[src/rtl/cordic_sched_pkg.sv]
// Shared types and defaults for the cordic scheduler.
// Build option: CORDIC_SCHED_TIMEOUT_EN enables the core watchdog.
package cordic_sched_pkg;

  localparam int DATA_W_DEF  = 23;
  localparam int TIMEOUT_DEF = 64;

  typedef enum logic [1:0] {
    IDLE,
    ISSUE,
    BUSY,
    RESP
  } state_t;

endpackage

[src/rtl/rr_arbiter.sv]
// Combinational round-robin arbiter: one-hot grant of the
// first asserted request at or after ptr, with wrap.
module rr_arbiter #(
  parameter int NUM_REQ = 2,
  parameter int PW      = $clog2(NUM_REQ)
) (
  input  logic [NUM_REQ-1:0] req,
  input  logic [PW-1:0]      ptr,
  output logic [NUM_REQ-1:0] grant
);

  logic [PW-1:0] idx;

  always_comb begin
    grant = '0;
    idx   = '0;
    // farthest first, so the request nearest ptr wins
    for (int off = NUM_REQ - 1; off >= 0; off--) begin
      idx = PW'((int'(ptr) + off) % NUM_REQ);
      if (req[idx]) begin
        grant      = '0;
        grant[idx] = 1'b1;
      end
    end
  end

endmodule

[src/rtl/cordic_sched.sv]
// Round-robin scheduler sharing one cordic core among requesters.
// Build option: CORDIC_SCHED_TIMEOUT_EN adds a busy watchdog.
module cordic_sched
  import cordic_sched_pkg::*;
#(
  parameter int NUM_REQ        = 2,
  parameter int DATA_W         = DATA_W_DEF,
  parameter int TIMEOUT_CYCLES = TIMEOUT_DEF
) (
  input  logic                      clk,
  input  logic                      reset,
  input  logic                      clk_en,
  input  logic [NUM_REQ-1:0]        req_valid,
  input  logic [NUM_REQ*DATA_W-1:0] req_theta,
  output logic [NUM_REQ-1:0]        req_ready,
  output logic [NUM_REQ-1:0]        resp_valid,
  input  logic [NUM_REQ-1:0]        resp_ready,
  output logic [DATA_W-1:0]         resp_result,
  output logic                      resp_error,
  output logic                      cordic_clk_en,
  output logic                      cordic_start,
  output logic [DATA_W-1:0]         cordic_theta,
  input  logic                      cordic_done,
  input  logic [DATA_W-1:0]         cordic_result
);

  localparam int PW = $clog2(NUM_REQ);
  localparam logic [PW-1:0] LAST = PW'(NUM_REQ - 1);

  state_t              state, state_d;
  logic [PW-1:0]       rr_ptr, rr_ptr_d;
  logic [PW-1:0]       owner, owner_d;
  logic [PW-1:0]       gidx;
  logic [NUM_REQ-1:0]  grant;
  logic [DATA_W-1:0]   theta_sel, theta_d, result_d;
  logic                expired;

  rr_arbiter #(
    .NUM_REQ(NUM_REQ),
    .PW     (PW)
  ) u_arb (
    .req  (req_valid),
    .ptr  (rr_ptr),
    .grant(grant)
  );

  always_comb begin
    gidx      = '0;
    theta_sel = '0;
    for (int i = 0; i < NUM_REQ; i++) begin
      if (grant[i]) begin
        gidx      = PW'(i);
        theta_sel = req_theta[i*DATA_W +: DATA_W];
      end
    end
  end

  // reset gate keeps req_ready low while reset is asserted
  assign req_ready = (state == IDLE && clk_en && reset) ? grant : '0;
  assign cordic_start  = clk_en && (state == ISSUE);
  assign cordic_clk_en = clk_en && (state == ISSUE || state == BUSY);
  assign resp_valid = (state == RESP) ? (NUM_REQ'(1) << owner) : '0;

  always_comb begin
    state_d  = state;
    rr_ptr_d = rr_ptr;
    owner_d  = owner;
    theta_d  = cordic_theta;
    result_d = resp_result;
    if (clk_en) begin
      unique case (state)
        IDLE: begin
          if (|grant) begin
            theta_d  = theta_sel;
            owner_d  = gidx;
            rr_ptr_d = (gidx == LAST) ? '0 : gidx + 1'b1;
            state_d  = ISSUE;
          end
        end
        ISSUE: state_d = BUSY;
        BUSY: begin
          if (cordic_done) begin
            result_d = cordic_result;
            state_d  = RESP;
          end else if (expired) begin
            result_d = '0;
            state_d  = RESP;
          end
        end
        RESP: begin
          if (resp_ready[owner]) state_d = IDLE;
        end
      endcase
    end
  end

  always_ff @(posedge clk or negedge reset) begin
    if (!reset) begin
      state        <= IDLE;
      rr_ptr       <= '0;
      owner        <= '0;
      cordic_theta <= '0;
      resp_result  <= '0;
    end else begin
      state        <= state_d;
      rr_ptr       <= rr_ptr_d;
      owner        <= owner_d;
      cordic_theta <= theta_d;
      resp_result  <= result_d;
    end
  end

`ifdef CORDIC_SCHED_TIMEOUT_EN
  localparam int CW = $clog2(TIMEOUT_CYCLES + 1);

  logic [CW-1:0] cnt, cnt_d;
  logic          err_q, err_d;

  assign expired    = (cnt == CW'(TIMEOUT_CYCLES - 1));
  assign resp_error = err_q;

  // cleared in ISSUE so it starts at zero on BUSY entry
  always_comb begin
    cnt_d = cnt;
    err_d = err_q;
    if (clk_en) begin
      if (state == ISSUE) begin
        cnt_d = '0;
      end else if (state == BUSY) begin
        cnt_d = cnt + 1'b1;
        if (cordic_done)  err_d = 1'b0;
        else if (expired) err_d = 1'b1;
      end
    end
  end

  always_ff @(posedge clk or negedge reset) begin
    if (!reset) begin
      cnt   <= '0;
      err_q <= 1'b0;
    end else begin
      cnt   <= cnt_d;
      err_q <= err_d;
    end
  end
`else
  assign expired    = 1'b0;
  assign resp_error = 1'b0;
`endif

endmodule

[config.mk]
export PLATFORM = ihp-sg13g2
export DESIGN_NAME = cordic_sched
export DESIGN_NICKNAME = d
export VERILOG_FILES = /design/src/rtl/cordic_sched_pkg.sv /design/src/rtl/rr_arbiter.sv /design/src/rtl/cordic_sched.sv
export SDC_FILE = /design/constraint.sdc
export NUM_CORES = 1
export LEC_CHECK = 0
export ABC_AREA = 0
export BUFFER_PORTS_ARGS = -buffer_cell sg13g2_buf_2
export CAP_MARGIN = 20
export CORE_MARGIN = 20
export CORE_UTILIZATION = 41
export CTS_CLUSTER_DIAMETER = 40
export DETAILED_ROUTE_END_ITERATION = 10
export PLACE_DENSITY_LB_ADDON = 0.3
export SYNTH_ARGS = -nofsm -noshare
export SYNTH_HDL_FRONTEND = slang
export SYNTH_HIERARCHICAL = 1
export SYNTH_SLANG_ARGS = --single-unit
[constraint.sdc]
create_clock -name clk -period 2.7 [get_ports clk]
set_input_delay 0.135 -clock clk [delete_from_list [all_inputs] [get_ports clk]]
set_output_delay 0.135 -clock clk [all_outputs]
set_load 0.02 [all_outputs]
# --- After elaboration in Yosys (flattened, before gate mapping) ---
# Index checks and enable logic that the tools add are counted.
totals:
  word_cells: 54
  out_inout_bits: 53
  input_bits: 77
  ff_bits: 50
op_classes:
  shift: 1
  mux: 23
  n_reduce_logical: 12
  add_sub_neg: 2
  eq_ne: 6
  order_cmp: 5
op_table:
  columns: ["operator", "n"]
  rows:
  - ["2-to-1 mux 23 bit", 3]
  - ["2-to-1 mux 2 bit", 7]
  - ["2-to-1 mux 1 bit", 10]
  - ["one-hot mux 2 bit (4 select lines)", 1]
  - ["logical AND 1 bit", 6]
  - ["< comparator 1 x 2 -> 1 bit (second input constant)", 3]
  - ["AND reduction 3 bit", 2]
  - ["equality test 2 bit (second input constant)", 2]
  - ["!= test 2 x 1 -> 1 bit (second input constant)", 2]
  - ["AND reduction 4 bit", 1]
  - ["adder 1 bit (second input constant)", 2]
  - ["demux 1 bit (select 1 bit)", 2]
  - ["equality test 2 x 1 -> 1 bit (second input constant)", 1]
  - ["greater-or-equal comparator 1 bit (second input constant)", 2]
  - ["logical NOT 2 bit", 1]
  - ["!= test 2 bit (second input constant)", 1]
  - ["OR reduction 2 bit", 1]
  - ["<< shifter 1 x 1 -> 2 bit (first input constant)", 1]
  - ["logical OR 1 bit", 1]

# --- Logic depth before layout (Yosys ltp) ---
logic_depth:
  ltp_word: 10
  depth_mapped: 7
  mapped_depth_nobuf: 5

# --- By module ---
# Netlist, hierarchy kept.
by_module_without_submodules:
  columns: ["module", "area_per_inst_um2", "cells_per_inst", "n_inst", "seq_area_each_um2"]
  rows:
  - ["cordic_sched", 4548.7, 244, 1, 2449.4]
  - ["rr_arbiter", 32.7, 4, 1, 0.0]

# --- Least setup slack after synthesis ---
# Ideal clock, no wire load.
synth_path:
  path_kind: "register -> output"
  startpoint: "register rr_ptr"
  endpoint: "output req_ready[1]"
  t_required_ns: 2.565
  path_stages_with_launch: 7
  path_slack_ns: 1.689
  t_arrival_ns: 0.876
  n_path_buf: 2
  path_cell_list: "dfrbpq_1 nand2b_1 and2_1 nand2b_1 buf_1 buf_1 nor3_1"
synth_via:
  elab_chain_len: 8
  word_cells_on_any_way: 18
  classes_between: "add/sub: 1; order compare: 4; mux: 11; reduce/logical: 2"
synth_rtl:
  columns: ["element", "line_no", "text"]
  rows:
  - ["start, declared", "cordic_sched.sv:31", "logic [PW-1:0] rr_ptr, rr_ptr_d;"]
  - ["start signal, assigned", "cordic_sched.sv:106", "rr_ptr <= rr_ptr_d;"]
  - ["adder 1 bit", "rr_arbiter.sv:19", "idx = PW'((int'(ptr) + off) % NUM_REQ);"]
  - ["< comparator 1 x 2 -> 1 bit (implied by the code) / greater-or-equal comparator 1 bit (equally long branches)", "rr_arbiter.sv:22", "grant[idx] = 1'b1;"]
  - ["logical AND 1 bit (implied by the code)", "rr_arbiter.sv:22", null]
  - ["2-to-1 mux 1 bit (implied by the code)", "rr_arbiter.sv:22", null]
  - ["demux 1 bit (select 1 bit)", "rr_arbiter.sv:22", null]
  - ["2-to-1 mux 2 bit", "rr_arbiter.sv:20", "if (req[idx]) begin"]
  - ["2-to-1 mux 2 bit (*)", "rr_arbiter.sv:20", null]
  - ["via grant[1]", "cordic_sched.sv:34", "logic [NUM_REQ-1:0] grant;"]
  - ["2-to-1 mux 2 bit (*)", "cordic_sched.sv:59", "assign req_ready = (state == IDLE && clk_en && reset) ? grant : '0;"]
  - ["end, declared", "cordic_sched.sv:15", "output logic [NUM_REQ-1:0] req_ready,"]
# The timed path passes the listed nets; every way through them passes the cells marked *. The select of a mux whose other input is x is not followed.

# --- Worst setup path in the final report ---
layout_path:
  startpoint: "register state[0]"
  endpoint: "register resp_result[11]"
layout_via:
  elab_chain_len: 2
layout_rtl:
  columns: ["element", "line_no", "text"]
  rows:
  - ["start, declared", "cordic_sched.sv:30", "state_t state, state_d;"]
  - ["start signal, assigned", "cordic_sched.sv:105", "state <= state_d;"]
  - ["equality test 2 bit", "cordic_sched.sv:71", "unique case (state)"]
  - ["AND reduction 3 bit (no line)", null, null]
  - ["end signal, assigned", "cordic_sched.sv:109", "resp_result <= result_d;"]
  - ["end, declared", "cordic_sched.sv:18", "output logic [DATA_W-1:0] resp_result,"]
# Every way passes these cells.
# A chain may end at the register's enable or synchronous reset.

==> metrics.md <==
| Metric | Value |
|---|---|
| Metal2 WL | 6620 µm |
| Post-Syn Area | 4580 µm² |
| CP max stage delay | 250 ps |
| Layout net count | 476 |
| Mean number of vias per cell | 5.96 |
| Tightest Pin Transition | 246 ps |
| Setup TNS | 0 ps |
| Longest Clk Path Bufs | 2 |
| Ranking of synthesized cells by area | dfrbpq_1, nor4_1, mux2_1 |
| Die Ht | 146 µm |
| Post-Syn Nets | 325 |
| Clock slew at reported path FFs | 50 ps |
| Non-filler instance count after layout | 403 |
| IO Count | 130 |
| Reg power frac | 0.549 |
| Status | finished clean |
| Share of the synthesized area in the top cell type | 0.535 |
| Clock root buffer | buf_4 |
| Setup bufs post-CTS | 0 |
| Hpwl dp | 9730 µm |
| Worst Setup Slack, final | 1340 ps |
| Switch share | 0.307 |
| Crit-path max FO | 8 |
| Overall Power | 2.97 mW |
| # hold bufs at CTS | 0 |
| DIE WIDTH | 146 µm |
| Clock Power Share | 0.099 |
| Max stage delay cell, worst path | dfrbpq_1 |
| Hold crit path type | input port to register |
| Yosys top cell by area | dfrbpq_1 |
| DRC | 0 |
| RSZ-0062 raised after global routing | no |
| Max_slew headroom | 0.902 |
| R2R cell count | 5 |
| Crit path time final | 1360 ps |
| Metal4 WL | 281 µm |
| Share of cells above drive strength 1 | 0.342 |
| Yosys Warn Count | 4 |
| First-pass GRT wire length | 17900 µm |
| Synth cell types | 23 |
| Post_cts resized | 0 |
| CP required | 2810 ps |
| DP Cell Count | 388 |
| Logic gate share of total power | 0.352 |
| Largest net degree at the start of global routing | 9 |
| Synth Register Bits | 50 |
| Layout area overhead | 28.2% |
| P_leak | 335 nW |
| Final setup skew | 3.40 ps |
| GRT Overall Usage | 0.0758 |
| Max Cap Viol | 0 |
| Synth Area per Inst | 18.5 µm² |
| Register area | 2450 µm² |
| Clk Latency, worst-skew pair | 230 ps |
| Multi-input logic area | 1800 µm² |
| Total CTS buffers | 9 |
| Max Slew Vio Count | 0 |
| Vias in the first global route | 2592 |
| Max-fanout violation count | 0 |
| # diodes | 0 |
| H-tree Lvls | 3 |
| Register area share after synthesis | 0.535 |
| Mapped Cells | 248 |
| Wirelength per Cell | 29.5 µm |
| CP Cell Sequence | nor2b_2, and3_1, buf_1, buf_1, mux2_1 |
| Reg2Reg Setup Slack | 1340 ps |
| DRT Pass-1 Iters | 4 |
| DIE AREA | 21200 µm² |
| Post-route ant nets | 0 |
| Core Area | 10700 µm² |
| Hold WS | 94.0 ps |
| Crit. End Element | register |
| WL Metal3 | 4970 µm |
| Pre-CTS setup slack | 1300 ps |
| FMAX | 0.737 GHz |
| N_taps | 0 |
| Number of port buffers | 128 |
| Worst vdd ir | 4170 µV |
| Number of fill cells | 611 |
| Most common library cell in the layout ignoring fill and taps | buf_2 |
| Initial Util | 0.427 |
| DRT Wirelength | 11900 µm |
| Fin crit share | 0.503 |
| DRT iter0 DRCs | 111 |
| Clk sink count | 50 |
| Worst EP arrival | 1470 ps |
| CTS tree | done |
| Via count | 2402 |
| Congestion Overflow GR | 0 |
| Hold depth | 2 |
| Most used cell along the critical path | buf_1 |
| GP Congestion | 0.536 |
| Final setup viols | 0 |
| WS Path Type | register to register |
| Core Rows | 27 |
| Psw | 912 µW |
| Pint | 2.06 mW |
| Initial antenna violation count | 0 |
| Hold Violations, Final | 0 |
| CP startpoint kind | register |
| Commonest cells after routing, fill and taps aside | buf_2, dfrbpq_1, nor4_1, buf_1, nor2_1 |
| PD cells | 506 nW/µm² |
cell type report:
| class | instances | share of cell area |
|---|---|---|
| tie | 1 | 0.00124 |
| sequential | 50 | 0.417 |
| clock inverter | 6 | 0.00556 |
| multi-input combinational | 167 | 0.306 |
| clock buffer | 9 | 0.0222 |
| inverter | 5 | 0.00463 |
| timing repair buffer | 165 | 0.243 |
stage by stage:
step,util,cell area [µm²]
finish,0.547,5870
global route,0.547,5870
CTS,0.547,5870
detailed placement,0.532,5710
global placement,0.532,5710
floorplan,-,4580
Yosys cell counts:
cell type	number
buf_2	6
and2_1	2
a21oi_1	26
or4_1	1
tielo	1
buf_16	2
nor2b_2	1
inv_1	5
nor2_1	29
nor3_1	24
nand2b_1	4
nand2_1	2
buf_1	15
and3_1	2
or2_1	1
nor4_1	46
a21o_1	1
mux2_1	24
buf_8	2
dfrbpq_1	50
xor2_1	1
nand3_1	1
and4_1	2
power by group through the flow:
stage / Combinational [mW] / Sequential (mW) / Clock (mW)
after CTS: 1.06 / 1.63 / 0.307
after floorplan: 0.467 / 1.80 / 0
after global placement: 1.04 / 1.64 / 0
after detailed placement: 1.05 / 1.65 / 0
final: 1.05 / 1.63 / 0.296
after global routing: 1.14 / 1.66 / 0.333
worst paths after layout:
path / start / end
max: state[0] / resp_result[11]
max reg2reg: state[0] / resp_result[11]
min in group asynchronous: reset / resp_result[8]
max in group asynchronous: reset / cordic_theta[14]
min: cordic_result[4] / resp_result[4]
min reg2reg: rr_ptr / rr_ptr
cells by family after synthesis:
logic type,share of synthesized area
other,0.00158
DFF,0.535
and+or+nand+nor,0.240
buffers and inverters,0.0717
xor gates and xnor gates,0.00317
AOI/OAI and AO/OA,0.0543
muxes,0.0950
registers in the layout, indices dropped and copies added, names as in the netlist:
register / flops
rr_ptr: 1
cordic_theta: 23
state: 2
resp_result: 23
owner: 1
layer usage:
layer,vias up,share of wire,GRT usage
Metal4,0,0.024,0.00130
Metal3,59,0.42,0.111
Metal2,1091,0.56,0.202
Metal5,-,0,0
Metal1,1252,-,-
worst max-delay path, delay by kind of cell (launching register included):
family | cells | cell delay, ps
and+or+nand+nor | 2 | 330
muxes | 1 | 210
DFF | 1 | 250
buffers and inverters | 2 | 450
Note: power is estimated with default switching activity, not from simulation.
